`config.mk`:
```
export PLATFORM = asap7
export DESIGN_NAME = cw_encoder_ctrl
export DESIGN_NICKNAME = d
export VERILOG_FILES = /design/src/rtl/cw_pkg.sv /design/src/rtl/cw_out_fifo.sv /design/src/rtl/cw_encoder_ctrl.sv
export SDC_FILE = /design/constraint.sdc
export NUM_CORES = 1
export LEC_CHECK = 0
export ABC_AREA = 1
export BUFFER_PORTS_ARGS = -buffer_cell BUFx2_ASAP7_75t_R
export CAP_MARGIN = 15
export CORE_MARGIN = 1.2
export CORE_UTILIZATION = 40
export CORNER = TC
export CTS_BUF_LIST = BUFx16f_ASAP7_75t_R
export DETAILED_ROUTE_END_ITERATION = 6
export PLACE_DENSITY_LB_ADDON = 0.15
export SKIP_LAST_GASP = 1
export SYNTH_ARGS = -nofsm -noshare
export SYNTH_HDL_FRONTEND = slang
export SYNTH_SLANG_ARGS = --single-unit
```
`constraint.sdc`:
```
# times in ps, capacitances in fF
create_clock -name clk -period 840 [get_ports clk]
set_clock_uncertainty 10 [all_clocks]
set_input_delay 84 -clock clk [delete_from_list [all_inputs] [get_ports clk]]
set_output_delay 84 -clock clk [all_outputs]
set_load 1 [all_outputs]
```
`src/rtl/cw_pkg.sv`:
```
// cw_pkg: shared constants and controller state type for the constant-weight encoder wrapper
package cw_pkg;

    localparam int CW_W      = 16;
    localparam int CW_T      = 9;
    localparam int CW_N_INIT = 65536;

    typedef enum logic [2:0] {
        IDLE,
        START,
        RUN,
        DRAIN,
        RECOVER
    } ctrl_state_e;

endpackage

```
`src/rtl/cw_out_fifo.sv`:
```
// cw_out_fifo: synchronous FIFO buffering tagged codeword words toward the output stream
module cw_out_fifo #(
    parameter int WIDTH = 17,
    parameter int DEPTH = 9
) (
    input  logic             clk,
    input  logic             rst_b,
    input  logic             flush_i,
    input  logic             push_i,
    input  logic [WIDTH-1:0] wdata_i,
    input  logic             pop_i,
    output logic [WIDTH-1:0] rdata_o,
    output logic             full_o,
    output logic             empty_o
);

    localparam int AW    = DEPTH > 1 ? $clog2(DEPTH) : 1;
    localparam int CNT_W = $clog2(DEPTH + 1);

    logic [WIDTH-1:0] mem_q [DEPTH];
    logic [AW-1:0]    wr_q, rd_q;
    logic [CNT_W-1:0] cnt_q;
    logic             do_push, do_pop;

    function automatic logic [AW-1:0] inc(input logic [AW-1:0] p);
        return p == AW'(DEPTH - 1) ? '0 : p + 1'b1;
    endfunction

    assign empty_o = cnt_q == '0;
    assign full_o  = cnt_q == CNT_W'(DEPTH);
    assign do_pop  = pop_i && !empty_o && !flush_i;
    // A pop in the same cycle frees the slot, so a push into a full FIFO still lands.
    assign do_push = push_i && !flush_i && (!full_o || do_pop);
    assign rdata_o = mem_q[rd_q];

    // Storage array, written only on an accepted push
    always_ff @(posedge clk) begin
        if (do_push) mem_q[wr_q] <= wdata_i;
    end

    // Pointer and occupancy tracking with a synchronous flush
    always_ff @(posedge clk or negedge rst_b) begin
        if (!rst_b) begin
            wr_q  <= '0;
            rd_q  <= '0;
            cnt_q <= '0;
        end else if (flush_i) begin
            wr_q  <= '0;
            rd_q  <= '0;
            cnt_q <= '0;
        end else begin
            wr_q  <= do_push ? inc(wr_q) : wr_q;
            rd_q  <= do_pop ? inc(rd_q) : rd_q;
            cnt_q <= cnt_q + CNT_W'(do_push) - CNT_W'(do_pop);
        end
    end

endmodule

```
`src/rtl/cw_encoder_ctrl.sv`:
```
// cw_encoder_ctrl: feeds a message bit-serially into the encoder, collects its codeword words and supervises hangs
module cw_encoder_ctrl
    import cw_pkg::*;
#(
    parameter int MSG_W   = 64,
    parameter int CW_W    = cw_pkg::CW_W,
    parameter int MAX_CW  = cw_pkg::CW_T,
    parameter int TIMEOUT = 4096
) (
    input  logic             clk,
    input  logic             rst_b,
    input  logic             msg_valid,
    input  logic [MSG_W-1:0] msg_data,
    output logic             msg_ready,
    output logic             enc_rst_b,
    output logic             enc_start,
    output logic             enc_bin_msg,
    output logic             enc_fifoempty,
    input  logic             enc_readfifo,
    input  logic [CW_W-1:0]  enc_cw_word,
    input  logic             enc_ready,
    input  logic             enc_done,
    output logic             cw_valid,
    output logic [CW_W-1:0]  cw_data,
    output logic             cw_last,
    input  logic             cw_ready,
    output logic             busy,
    output logic             pad_used,
    output logic             err_timeout,
    output logic             err_overflow
);

    localparam int BC_W = $clog2(MSG_W + 1);
    localparam int TO_W = $clog2(TIMEOUT + 1);

    ctrl_state_e      state_q;
    logic [MSG_W-1:0] shreg_q;
    logic [BC_W-1:0]  bitcnt_q;
    logic [TO_W-1:0]  to_q;
    logic             msg_ready_q, enc_rst_b_q, enc_start_q, enc_bin_msg_q, rec_q;
    logic             pad_used_q, err_timeout_q, err_overflow_q;
    logic [CW_W-1:0]  stage_q;
    logic             stage_v_q, pend_q;
    logic             run, accept, timeout, pad, cap, push, push_last, pop, orphan_done;
    logic             fifo_full, fifo_empty;
    logic [CW_W:0]    fifo_rdata;

    assign run         = state_q == RUN;
    assign accept      = msg_valid && msg_ready;
    assign timeout     = run && !enc_done && to_q == TO_W'(TIMEOUT - 1);
    assign pad         = bitcnt_q == BC_W'(MSG_W);
    assign cap         = run && enc_ready;
    // The staged word is released by the next ready/done; a ready+done pair leaves a pending last push.
    assign push        = pend_q || (run && stage_v_q && (enc_ready || enc_done));
    assign push_last   = pend_q || (enc_done && !enc_ready);
    assign orphan_done = run && enc_done && !enc_ready && !stage_v_q;
    assign pop         = cw_valid && cw_ready;

    assign msg_ready     = msg_ready_q && fifo_empty && !stage_v_q;
    assign enc_rst_b     = enc_rst_b_q;
    assign enc_start     = enc_start_q;
    assign enc_bin_msg   = enc_bin_msg_q;
    assign enc_fifoempty = !run;
    assign busy          = state_q != IDLE;
    assign pad_used      = pad_used_q;
    assign err_timeout   = err_timeout_q;
    assign err_overflow  = err_overflow_q;
    assign cw_valid      = !fifo_empty;
    assign {cw_last, cw_data} = fifo_empty ? '0 : fifo_rdata;

    // Sequencing: accept, one-cycle start pulse, supervised run, drain, and two-cycle encoder reset on hang
    always_ff @(posedge clk or negedge rst_b) begin
        if (!rst_b) begin
            state_q     <= IDLE;
            msg_ready_q <= 1'b0;
            enc_rst_b_q <= 1'b0;
            enc_start_q <= 1'b0;
            rec_q       <= 1'b0;
            to_q        <= '0;
        end else begin
            enc_start_q <= 1'b0;
            case (state_q)
                IDLE: begin
                    enc_rst_b_q <= 1'b1;
                    msg_ready_q <= !accept;
                    if (accept) begin
                        state_q     <= START;
                        enc_start_q <= 1'b1;
                    end
                end
                START: begin
                    to_q    <= '0;
                    state_q <= RUN;
                end
                RUN: begin
                    to_q <= to_q + 1'b1;
                    if (enc_done) begin
                        state_q <= DRAIN;
                    end else if (timeout) begin
                        state_q     <= RECOVER;
                        enc_rst_b_q <= 1'b0;
                        rec_q       <= 1'b0;
                    end
                end
                DRAIN: begin
                    if (fifo_empty && !stage_v_q && !pend_q) begin
                        state_q     <= IDLE;
                        msg_ready_q <= 1'b1;
                    end
                end
                RECOVER: begin
                    rec_q <= 1'b1;
                    if (rec_q) begin
                        state_q     <= IDLE;
                        enc_rst_b_q <= 1'b1;
                        msg_ready_q <= 1'b1;
                    end
                end
                default: state_q <= IDLE;
            endcase
        end
    end

    // Serialiser: load on accept, shift MSB-first on each encoder pop, deliver zeros once the message is used up
    always_ff @(posedge clk or negedge rst_b) begin
        if (!rst_b) begin
            shreg_q       <= '0;
            bitcnt_q      <= '0;
            enc_bin_msg_q <= 1'b0;
            pad_used_q    <= 1'b0;
        end else if (accept) begin
            shreg_q    <= msg_data;
            bitcnt_q   <= '0;
            pad_used_q <= 1'b0;
        end else if (run && enc_readfifo) begin
            enc_bin_msg_q <= pad ? 1'b0 : shreg_q[MSG_W-1];
            shreg_q       <= shreg_q << 1;
            bitcnt_q      <= pad ? bitcnt_q : bitcnt_q + 1'b1;
            pad_used_q    <= pad_used_q || pad;
        end
    end

    // Capture stage and sticky error flags; a timeout discards the staged word along with the FIFO
    always_ff @(posedge clk or negedge rst_b) begin
        if (!rst_b) begin
            stage_q        <= '0;
            stage_v_q      <= 1'b0;
            pend_q         <= 1'b0;
            err_timeout_q  <= 1'b0;
            err_overflow_q <= 1'b0;
        end else begin
            pend_q         <= cap && enc_done;
            stage_q        <= cap ? enc_cw_word : stage_q;
            stage_v_q      <= timeout ? 1'b0 : cap ? 1'b1 : push ? 1'b0 : stage_v_q;
            err_timeout_q  <= !accept && (err_timeout_q || timeout);
            err_overflow_q <= !accept && (err_overflow_q || orphan_done ||
                              (push && fifo_full && !pop && !timeout));
        end
    end

    cw_out_fifo #(
        .WIDTH (CW_W + 1),
        .DEPTH (MAX_CW)
    ) u_fifo (
        .clk     (clk),
        .rst_b   (rst_b),
        .flush_i (timeout),
        .push_i  (push),
        .wdata_i ({push_last, stage_q}),
        .pop_i   (pop),
        .rdata_o (fifo_rdata),
        .full_o  (fifo_full),
        .empty_o (fifo_empty)
    );

endmodule

```
* Word-level counts from Yosys, hierarchy flattened
Memory sizes are Yosys's and may differ from the RTL's.
Cells that the tools add are included.
** Word-level totals
- ROM bits :: 0
- Bits in writable memories :: 153
- Logic and storage cells :: 140
- Flip-flop bits (word level) :: 125
- Bits in latches :: 0
- Memories :: 1
- Input port bits :: 87
** Memories
- u_fifo.mem_q :: words 9, width 17, read ports 1, clocked after memory_dff 0, wr ports 1, line cw_out_fifo.sv:20 : logic [WIDTH-1:0] mem_q [DEPTH];
** Cells by class
- Muxes and demuxes :: 37
- Bitwise operators :: 1
- Equality and inequality tests :: 16
- Shifts and indexed selects :: 0
- Multipliers :: 0
- Div/mod/pow operators :: 0
- Reductions and logical operators :: 61
- Add/sub/neg operators :: 6
- $lt $le $gt $ge :: 0
** Operator list (count)
- 64-bit two-way mux :: 2
- 4-bit two-way mux :: 7
- 1-bit logical AND :: 26
- 13-bit case mux with 2 select lines :: 1
- 7-bit two-way mux :: 3
- 17-bit two-way mux :: 1
- 3-bit two-way mux :: 5
- 3-bit case mux with 5 select lines :: 1
- 1-bit two-way mux :: 14
- 13-bit by 1-bit adder with 13-bit output (second input constant) :: 1
- 13-bit by 12-bit equality test with 1-bit output (second input constant) :: 1
- 4-bit equality test (second input constant) :: 3
- 3-bit nonzero test :: 4
- 1-bit zero test :: 10
- 2-bit inequality test (second input constant) :: 5
- 2-bit nonzero test :: 5
- 4-bit by 1-bit adder with 4-bit output (second input constant) :: 2
- 1-bit logical OR :: 8
- 4-bit AND reduction :: 2
- 7-bit by 1-bit adder with 7-bit output (second input constant) :: 1
- 7-bit equality test (second input constant) :: 1
- 3-bit by 2-bit equality test with 1-bit output (second input constant) :: 2
- 1-bit case mux with 3 select lines :: 2
- 3-bit AND reduction :: 2
- other kinds (11) :: 12

* Depth between registers and ports, before layout
Gate-level depths: netlist of the first run.
- Depth after elaboration :: 10
- Mapped depth :: 13
- Mapped depth without buffers :: 12

* Modules after synthesis
A second synthesis of the first run with hierarchy kept.
** Second synthesis, totals
- Cell total of the unflattened synthesis :: 1482
- Area total of the unflattened synthesis :: 206.059 um^2
** By module, submodules not included
- cw_out_fifo :: times used 1, cells an instance 883, sequential area each 49.164 um^2, area an instance 113.228 um^2
- cw_encoder_ctrl :: times used 1, cells an instance 599, sequential area each 42.836 um^2, area an instance 92.831 um^2

* Worst setup path before layout of the first run
No wires, ideal clock.
- Path kind :: flip-flop to flip-flop
- From :: reg to_q[0]
- To :: mem u_fifo.mem_q[1][10]
- Data required time :: 808.7 ps
- Buffers on the path :: 2
- Setup slack :: 457.1 ps
- Clock period less this slack :: 382.9 ps
- Cell stages (with the launch flop) :: 14
- Arrival :: 351.6 ps
- Cells stage by stage :: DFFASRHQNx1 NOR2x2 NAND2x2 NOR2x2 NAND2x2 OAI21x1 NOR2x2 NAND2x2 INVx4 NAND2x2 BUFx6f NOR2x2 BUFx6f OAI21x1
** Between the ends
- Cells in the longest elaborated chain, start to end :: 8
** RTL lines
- from (decl) :: line cw_encoder_ctrl.sv:39 : logic [TO_W-1:0] to_q;
- from (signal assigned) :: line cw_encoder_ctrl.sv:96 : to_q <= to_q + 1'b1;
- 13-bit by 12-bit equality test with 1-bit output * :: line cw_encoder_ctrl.sv:50 : assign timeout = run && !enc_done && to_q == TO_W'(TIMEOUT - 1);
- 1-bit logical AND * :: line cw_encoder_ctrl.sv:50
- 1-bit zero test * :: line cw_out_fifo.sv:31, cw_out_fifo.sv:33
- 1-bit logical AND :: line cw_out_fifo.sv:31 : assign do_pop = pop_i && !empty_o && !flush_i;
- 1-bit logical OR :: line cw_out_fifo.sv:33 : assign do_push = push_i && !flush_i && (!full_o || do_pop);
- 1-bit logical AND * :: line cw_out_fifo.sv:33
- 1-bit two-way mux * :: line cw_out_fifo.sv:38 : if (do_push) mem_q[wr_q] <= wdata_i;
- 1-bit two-way mux (not written as such) * :: line cw_out_fifo.sv:38
- to (decl) :: line cw_out_fifo.sv:20
Mark *: on every way between the ends. The rest lies on a longest branch, timed or not.

* Worst setup path in the final report of the first run
- From :: reg state_q[2]
- To :: mem u_fifo.mem_q[1][16]
** Between the ends
- Cells in the longest elaborated chain, start to end :: 9
** RTL lines
- from (decl) :: line cw_encoder_ctrl.sv:36 : ctrl_state_e state_q;
- from (signal assigned) :: line cw_encoder_ctrl.sv:74 : state_q <= IDLE;
- from (signal assigned) :: line cw_encoder_ctrl.sv:87 : state_q <= START;
- from (signal assigned) :: line cw_encoder_ctrl.sv:93 : state_q <= RUN;
- 3-bit by 2-bit equality test with 1-bit output * :: line cw_encoder_ctrl.sv:48 : assign run = state_q == RUN;
- 1-bit logical AND (2 in series) :: line cw_encoder_ctrl.sv:50
- 1-bit zero test :: line cw_out_fifo.sv:31, cw_out_fifo.sv:33
- 1-bit logical AND :: line cw_out_fifo.sv:31
- 1-bit logical OR :: line cw_out_fifo.sv:33
- 1-bit logical AND * :: line cw_out_fifo.sv:33
- 1-bit two-way mux * :: line cw_out_fifo.sv:38
- 1-bit two-way mux (not written as such) * :: line cw_out_fifo.sv:38
Marked as above.

==> summary.md, run 1 <==
- completed — status
- 72 ps — clock insertion delay at the later pin of the skew report
- 1763 — final std cells w/o fill
- 650 ps — shortest clock period the worst path allows after layout
- 23.5% — Yosys top cell area share
- 8.94% — total track usage
- 37 — Unique masters post-synth
- 7.88 — vias per cell
- 2469 — count of fill cells added during filler insertion
- 0 — hold-fix buffer count after cts
- u_fifo.mem_q[1][16] — capture point of the worst reg-to-reg path
- 0.139 sq um — Syn Area/Cell
- 8.32% — area added between synthesis and finish
- 15 ps — clock slew seen by the registers of the worst setup and hold paths
- 0 — global-route congestion overflow total
- 329 — first-iteration detailed-routing DRC count
- 2.39 mV — Worst IR Drop VDD
- 1 — total number of H-tree levels
- 45.6% — sequential area share after synthesis
- 77.4% — period utilization
- 18 — number of buffers created by CTS
- 13.9k — number of vias after detailed routing
- 0 — antenna diode count
- 24.8 um — horizontal die dimension
- 8780 nW/um^2 — power density over the cells
- 40.7% — starting utilization of the core area
- 495 sq um — area inside the core boundary
- DFFHQNx1 — most repeated cell in the gate-level netlist after synthesis
- 278 — number of sinks on the clock net
- 698 ps — arrival time of data at the critical path endpoint
- 190 ps — worst reg-to-reg setup slack
- 0 — final setup fails
- 2930 um — detailed-placement wirelength estimate
- 7120 um — global-route wire length before repair
- 0 — number of routed nets with antenna violations
- state_q[2] — reg-to-reg critical path startpoint
- 1 — Synth Warn #
- 15.1 ps — Hold WS
- 4690 um — Post-Route WL
- 0 — post-CTS setup-driven buffer insertion count
- DFFASRHQNx1 — library cell with the largest summed area after synthesis
- 70 — highest fanout seen on the critical path
- 82 — Cell Rows
- 2.66 um — wire length per cell
- 278 — count of state elements after synthesis
- 114 — total I/O pin count
- 0.548 — global placer's final weighted congestion
- register — nature of the critical path startpoint
- reg2reg — class of the most critical setup path
- 0 — count of final max-slew check failures
- done — TritonCTS clock tree
- register — endpoint kind of the worst setup timing path
- 0 — Post-route DRC
- 888 ps — required time worst endpoint
- 44.1% — fraction of the core area covered by cells at the end of the flow
- DFFASRHQNx1 24%, DFFHQNx1 22%, OAI21x1 5.6% — largest cells by area after synthesis
- 17.9% — fraction of final layout cells sized beyond drive strength 1
- 11 — Worst R2R Path Depth
- 0 — cells resized by post-CTS repair
- 6 — Initial DRT Pass Iterations
- 1445 — Post-Syn Instances
- 202 sq um — cell area after synthesis
- 24.8 um — Die Y
- 12.4% — worst rel slew slack
- 45.0% — proportion of register bits with asynchronous set or reset after synthesis
- 113 — Port Buffer Count
- 12.5k — number of global-route vias before repair
- 1731 — number of cells after detailed placement
- 0 — endpoints failing hold
- 158 nW — leakage
- 153 x DFFHQNx1, 132 x INVx1, 125 x DFFASRHQNx1 — cell types with the highest counts after synthesis
- 617 sq um — Die Area
- 0 ps — final setup TNS
- 280 ps — Slew @ Worst Pin
- no — unrepaired setup endpoints after global routing
- BUFx16f — cell at the root of the clock tree
- 1540 MHz — highest clock rate
- 1675 — Final Net Count
- DFFHQNx1 — most used flip-flop cell after synthesis
- in2async — hold crit path type
- 82 — largest net degree at the start of global routing
- 0 — number of max-cap violations
- 3 — maximum number of buffers from clock root to sink
-- critical path: stages (launching register included) --
cell and delay [ps]:
DFFASRHQNx1 77, NAND3x1 75, NOR2x1 40, INVx2 26, OAI21x1 17, NOR2x2 55, NAND2x2 25, INVx4 63
NAND2x2 95, NOR2x2 82, NAND2x1 21, NAND2x1 16
-- kinds of logic after synthesis --
logic type                 after synthesis  share of synthesized area, %
AOI/OAI and AO/OA                      438                          25.0
xor gates and xnor gates                 6                         0.477
adders and majority gates                1                         0.101
buffers and inverters                  264                          7.77
DFF                                    278                          45.6
other                                    1                        0.0217
and+or+nand+nor                        457                          21.0
-- flip-flops by register name (all words and copies together), names as in the netlist, 4 cells and up --
name and flops:
bitcnt_q 7, shreg_q 64, stage_q 16, to_q 13, u_fifo.cnt_q 4, u_fifo.mem_q 153, u_fifo.rd_q 4, u_fifo.wr_q 4
-- power by group --
group | internal [mW] | switching (mW)
logic | 0.346 | 0.460
clock network | 0.160 | 0.144
registers | 0.659 | 0.148
-- stage by stage --
stage	instance area [sq um]	worst slack, ps	power [mW]
after floorplan	207	457	1.50
after global placement	212	206	1.62
after detailed placement	212	196	1.62
after CTS	218	195	1.92
after global routing	218	155	1.99
final	218	190	1.92
-- worst max path at each step --
stage                                to  cells after the start  startpoint  slack (ps)
finish              u_fifo.mem_q[1][16]                     11  state_q[2]         190
floorplan           u_fifo.mem_q[1][10]                     13     to_q[0]         457
detailed placement  u_fifo.mem_q[2][16]                     11  state_q[2]         196
global route        u_fifo.mem_q[2][16]                     11  state_q[2]         155
global placement    u_fifo.mem_q[2][16]                     11  state_q[2]         206
CTS                 u_fifo.mem_q[2][16]                     11  state_q[2]         195
-- placed cells by master, fill, tap and decap left out, types with 3 or more instances in the layout --
cell type,n
DFFHQNx1,153
INVx1,139
DFFASRHQNx1,125
TIEHIx1,125
BUFx2,112
AO21x1,111
AND3x1,100
NOR2x1,97
OAI21x1,97
OA21x2,95
NAND2x1,80
OR4x1,65
AO221x1,58
OR3x1,48
AO22x1,39
AND4x1,34
BUFx16f,19
AOI221x1,17
AND2x2,15
BUFx3,13
AOI21x1,11
INVx2,8
NOR2x2,7
AO32x1,6
NAND2x2,5
XOR2x2,5
NAND3x1,3
-- final cells by class --
class	count	area, sq um	share of cell area, %
clock buffer	19	6.09	2.79
clock inverter	13	0.714	0.327
inverter	137	6.11	2.80
multi-input combinational	902	93.9	43.0
sequential	278	92.0	42.1
tap	164	4.78	2.19
tie	125	5.47	2.50
timing repair buffer	125	9.30	4.26
-- metal layers --
layer / GRT usage, % / routed length (um) / vias up
M2: 21.9 / 1940 / 7934
M3: 18.4 / 2300 / 652
M4: 1.82 / 349 / 77
M1: - / - / 5232
M6: 0 / 0 / 0
M7: 0 / 0 / -
M5: 1.39 / 99 / 0
Power figures use the tool's default switching activity.
==> run 2, diff against run 1 <==
Clock period 840 ps to 520 ps, I/O delays scaled along.
==> run 2 against run 1 <==
The run now ends with negative hold slack unresolved. Register-to-register slack worse by 140 ps. Worst setup slack got worse by 140 ps. Combinational power increased by 70%. Sequential power increased by 60%. Utilization up 0.97 points. Routed wire length is 7.5% higher. Sequential cell count stayed put. Final cell count increased by 3.3%. Critical endpoint is now cw_data[10]. Largest power group is now combinational cells. Highest routed layer unchanged.
==> summary.md, run 2 (same netlist as run 1, synthesis figures left out) <==
- in2async — hold crit path type
- 153 — flip-flop count of the largest register, all copies and words added, unchanged
- 469 ps — shortest clock period the worst path allows after layout
- 153 x BUFx2, 153 x DFFHQNx1, 137 x INVx1 — commonest cells after routing, fill and taps aside
- 0 — antenna diode count, unchanged
- 41 — hold-fix buffer count after cts, +41
- 14.5k — number of vias after detailed routing, +4.5%
- 18 ps — clock slew seen by the registers of the worst setup and hold paths, +3 ps
- done — TritonCTS clock tree
- 114 — total I/O pin count, unchanged
- 113 — Port Buffer Count, unchanged
- 3 — maximum number of buffers from clock root to sink, unchanged
- 241 ps — Slew @ Worst Pin, -39.8 ps
- 1735 — Final Net Count, +3.6%
- 278 — number of sinks on the clock net, unchanged
- 82 — largest net degree at the start of global routing, unchanged
- 1750 — number of cells after detailed placement, +1.1%
- 7.97 — vias per cell, +1.1%
- 0 — number of routed nets with antenna violations, unchanged
- 0 ps — final setup TNS, unchanged
- 90.2% — period utilization
- output pin — endpoint kind of the worst setup timing path
- 4 — Initial DRT Pass Iterations, -2
- 14100 nW/um^2 — power density over the cells, +61%
- no — unrepaired setup endpoints after global routing
- 12.9k — number of global-route vias before repair, +3.0%
- 0 — global-route congestion overflow total, unchanged
- 24.8% — worst rel slew slack, +12 points
- 3.87 mV — Worst IR Drop VDD, +62%
- 3070 um — detailed-placement wirelength estimate, +4.9%
- 10.7% — area added between synthesis and finish
- 9.58% — total track usage, +0.65 points
- 1 — total number of H-tree levels, unchanged
- 458 ps — required time worst endpoint, -430 ps
- 0 — final setup fails, unchanged
- 0 — cells resized by post-CTS repair, unchanged
- 20.9% — fraction of final layout cells sized beyond drive strength 1, +3.0 points
- 40.7% — starting utilization of the core area, unchanged
- BUFx16f — cell at the root of the clock tree
- 74 ps — clock insertion delay at the later pin of the skew report, +2 ps
- 0.539 — global placer's final weighted congestion, -1.7%
- register — nature of the critical path startpoint
- 164 nW — leakage, +3.7%
- 1822 — final std cells w/o fill, +3.3%
- u_fifo.mem_q: 153 flops, shreg_q: 64 flops, stage_q: 16 flops — largest registers
- 407 ps — arrival time of data at the critical path endpoint, -291 ps
- 10 — highest fanout seen on the critical path, -86%
- u_fifo.mem_q — top register by number of flip-flops
- 0 — number of max-cap violations, unchanged
- 24.8 um — Die Y, unchanged
- 1 — endpoints failing hold, +1
- 2.77 um — wire length per cell, +4.0%
- reg2out — class of the most critical setup path
- 18 — number of buffers created by CTS, unchanged
- 7530 um — global-route wire length before repair, +5.7%
- 617 sq um — Die Area, unchanged
- 3.15 mW — Power Total, +64%
- 370 — first-iteration detailed-routing DRC count, +12%
- 2130 MHz — highest clock rate
- 0 — post-CTS setup-driven buffer insertion count, unchanged
- 82 — Cell Rows, unchanged
- 5040 um — Post-Route WL, +7.5%
- 0 — Post-route DRC, unchanged
- complete, but fails checks — status
- -2.58 ps — Hold WS, -17.7 ps
- negative hold slack — violated checks
- 24.8 um — horizontal die dimension, unchanged
- 2446 — count of fill cells added during filler insertion, -0.93%
- 0 — count of final max-slew check failures, unchanged
- 495 sq um — area inside the core boundary, unchanged
-- run 2: cell count changes in the layout (fill, tap and decap cells not counted), sizes merged --
cell / previous run / this run
INV: 150 / 149
BUF: 144 / 204
-- run 2: worst paths after layout --
path	slack, ps	from	end	cells past startpoint
min in group clk	3	msg_data[49]	shreg_q[49]	3
worst min register to register	40	u_fifo.mem_q[6][2]	u_fifo.mem_q[6][2]	1
worst max-delay path	51	u_fifo.rd_q[1]	cw_data[10]	7
worst min-delay path	-3	rst_b	shreg_q[49]	2
worst max register to register	51	u_fifo.cnt_q[0]	shreg_q[36]	9
max in group asynchronous	363	rst_b	stage_q[13]	3
-- run 2: power breakdown --
part | total, mW | leakage [nW] | internal [mW] | switching (mW)
clock network | 0.496 | 10.4 | 0.258 | 0.238
logic | 1.37 | 99.2 | 0.580 | 0.786
registers | 1.29 | 54.3 | 1.06 | 0.222
-- run 2: layout make-up --
class	count	area (sq um)	share of cell area (%)
clock buffer	19	6.09	2.73
timing repair buffer	185	14.1	6.33
inverter	137	6.11	2.74
tie	125	5.47	2.45
sequential	278	92.0	41.2
multi-input combinational	902	93.9	42.1
clock inverter	12	0.714	0.320
tap	164	4.78	2.14
-- run 2: layer usage --
metal  vias to the layer above  global-route usage (%)  wire length, um
M4                          77                    2.21              447
M7                           -                       0                0
M1                        5351                       -                -
M2                        8334                    23.9             2080
M6                           0                       0                0
M5                           0                    1.28               90
M3                         761                    19.3             2420
-- run 2: worst max-delay path: stages, from the launching register on --
cell and delay [ps]:
DFFASRHQNx1 89, INVx1 58, BUFx3 48, NOR2x1 20
AO221x1 34, OA21x2 25, AOI221x1 21, BUFx2 29
-- run 2: stage by stage --
step | cell area, sq um | hold slack, ps | util [%] | setup WS, ps
6_report | 223 | -2.58 | 45.1 | 51.0
5_1_grt | 223 | 2.20 | 45.1 | 35.7
4_1_cts | 223 | 0.929 | 45.1 | 44.1
3_5_place_dp | 213 | 40.3 | 43.1 | 64.9
3_3_place_gp | 213 | 39.8 | 43.1 | 72.9
2_1_floorplan | 207 | 20.8 | - | 137
==> run 3, diff against run 2 <==
Settings changed: CELL_PAD_IN_SITES_DETAIL_PLACEMENT set to 0, CELL_PAD_IN_SITES_GLOBAL_PLACEMENT set to 1.
==> run 3 against run 2 <==
Sequential share of layout area down 0.11 points. Clock power up 4%. Via count up 0.27%. The run now ends clean.
==> summary.md, run 3 (same netlist as run 1, synthesis figures left out) <==
- completed — status
- BUFx3 — Top cell by count, worst path
- 1754 — number of cells after detailed placement, +0.23%
- 460 ps — shortest clock period the worst path allows after layout, -9.17 ps
- 24.8 um — Die Y, unchanged
- 7550 um — global-route wire length before repair, +0.29%
- 0 — antenna diode count, unchanged
- reg2out — class of the most critical setup path
- 11.0% — area added between synthesis and finish
- 1826 — final std cells w/o fill, +0.22%
- 153 — flip-flop count of the largest register, all copies and words added, unchanged
- 34 — highest fanout seen on the critical path, +24
- u_fifo.mem_q — top register by number of flip-flops
- 3110 um — detailed-placement wirelength estimate, +1.2%
- 4.54 mV — Worst IR Drop VDD, +17%
- 9.64% — total track usage, +0.060 points
- in2async — hold crit path type
- 14200 nW/um^2 — power density over the cells, +0.50%
- 60.1 ps — crit path setup slack, layout, +9.17 ps
- 40.7% — starting utilization of the core area, unchanged
- 0 — Post-route DRC, unchanged
- 88.4% — period utilization, -1.8 points
- 3 — maximum number of buffers from clock root to sink, unchanged
- 458 ps — required time worst endpoint, about the same
- output pin — endpoint kind of the worst setup timing path
- 278 — number of sinks on the clock net, unchanged
- 113 — Port Buffer Count, unchanged
- 153 x DFFHQNx1, 152 x BUFx2, 132 x INVx1 — commonest cells after routing, fill and taps aside
- 165 nW — leakage, +0.60%
- 15 ps — clock slew seen by the registers of the worst setup and hold paths, -3 ps
- 0 — final setup fails, unchanged
- 21.4% — fraction of final layout cells sized beyond drive strength 1, +0.49 points
- 82 — largest net degree at the start of global routing, unchanged
- 114 — total I/O pin count, unchanged
- 617 sq um — Die Area, unchanged
- no — unrepaired setup endpoints after global routing
- 1 — total number of H-tree levels, unchanged
- 495 sq um — area inside the core boundary, unchanged
- 4 — Initial DRT Pass Iterations, unchanged
- BUFx3, NOR2x1, BUFx3, AO22x1, OR3x1, AOI221x1, BUFx2 — cell chain of the critical path
- 5080 um — Post-Route WL, +0.81%
- 3.97 ps — Hold WS, +6.55 ps
- 234 ps — Slew @ Worst Pin, -6.59 ps
- 45.2% — fraction of the core area covered by cells at the end of the flow, +0.12 points
- 12.7k — number of global-route vias before repair, -1.5%
- 26.9% — worst rel slew slack, +2.1 points
- 0 — endpoints failing hold, -1
- 95.2 ps — Setup WS pre-CTS, +30.3 ps
- 82 — Cell Rows, unchanged
- 2.78 um — wire length per cell, +0.59%
- BUFx16f — cell at the root of the clock tree
- 0 — cells resized by post-CTS repair, unchanged
- 342 — first-iteration detailed-routing DRC count, -7.6%
- 7.97 — vias per cell, about the same
- done — TritonCTS clock tree
- 0 — number of max-cap violations, unchanged
- 14.6k — number of vias after detailed routing, +0.27%
- 0 — global-route congestion overflow total, unchanged
- 398 ps — arrival time of data at the critical path endpoint, -9 ps
- 0 — count of final max-slew check failures, unchanged
- 66 ps — longest individual stage delay on the worst path, -23 ps
- 73 ps — clock insertion delay at the later pin of the skew report, about the same
- u_fifo.mem_q: 153 flops, shreg_q: 64 flops, stage_q: 16 flops — largest registers
- 2170 MHz — highest clock rate, +2.0%
- DFFHQNx1 — commonest non-fill, non-tap cell in the layout
- 0 — number of routed nets with antenna violations, unchanged
- 0.553 — global placer's final weighted congestion, +2.6%
- 0 ps — final setup TNS, unchanged
- 18 — number of buffers created by CTS, unchanged
- DFFASRHQNx1 — CP max stage cell
- 24.8 um — horizontal die dimension, unchanged
- register — nature of the critical path startpoint
- 1738 — Final Net Count, +0.17%
[run 3: cell count changes in the layout (fill, tap and decap cells not counted)]
| cell | before | now |
|---|---|---|
| INVx1 | 137 | 132 |
| BUFx3 | 30 | 35 |
| INVx5 | 1 | 2 |
| INVx3 | 0 | 3 |
| INVx13 | 0 | 1 |
| INVx6 | 1 | 2 |
| BUFx10 | 1 | 0 |
| BUFx2 | 153 | 152 |
[run 3: repair_timing]
| action | in CTS | in global routing |
|---|---|---|
| hold endpoints to repair | 40 | 0 |
| setup buffers | 0 | 0 |
| hold buffers | 40 | 0 |
[run 3: path summary, 6_finish.rpt]
| kind | end | cells after the start | slack, ps | start |
|---|---|---|---|---|
| min in group clk | shreg_q[11] | 3 | 6 | msg_data[11] |
| setup / recovery | cw_data[4] | 7 | 60 | u_fifo.rd_q[1] |
| hold / removal | bitcnt_q[4] | 1 | 4 | rst_b |
| setup reg to reg | u_fifo.mem_q[2][8] | 10 | 82 | to_q[0] |
| max in group asynchronous | shreg_q[42] | 2 | 363 | rst_b |
| hold reg to reg | u_fifo.mem_q[6][3] | 1 | 40 | u_fifo.mem_q[6][3] |
[run 3: through the flow]
step	area [sq um]	power [mW]
floorplan	207	2.42
global route	224	3.28
CTS	224	3.18
global placement	214	2.66
finish	224	3.17
detailed placement	214	2.67
[run 3: cell type report]
type                       count  area (sq um)
clock buffer                  19          6.09
clock inverter                13          1.15
fill                        2521           271
inverter                     137          6.11
multi-input combinational    902          93.9
sequential                   278          92.0
tap                          164          4.78
tie                          125          5.47
timing repair buffer         188          14.3
[run 3: report_power, final]
part / switching [mW] / internal [mW] / total, mW
combinational: 0.793 / 0.581 / 1.37
clock: 0.249 / 0.265 / 0.514
sequential: 0.220 / 1.06 / 1.28
total: 1.26 / 1.91 / 3.17
[run 3: metal layers]
| layer | wire (um) | share of wire, % | vias to the layer above | global-route usage, % |
|---|---|---|---|---|
| M2 | 2140 | 42 | 8357 | 24.7 |
| M5 | 73 | 1.4 | 0 | 1.16 |
| M1 | - | - | 5358 | - |
| M6 | 0 | 0 | 0 | 0 |
| M7 | 0 | 0 | - | 0 |
| M4 | 422 | 8.3 | 71 | 1.72 |
| M3 | 2440 | 48 | 776 | 19.3 |
[run 3: critical path: cells and delay by family, from the launching register on]
| family | cells | cell delay, ps |
|---|---|---|
| AO/OA/AOI/OAI | 2 | 70 |
| flip-flops | 1 | 66 |
| buffers and inverters | 3 | 128 |
| AND/OR/NAND/NOR | 2 | 52 |
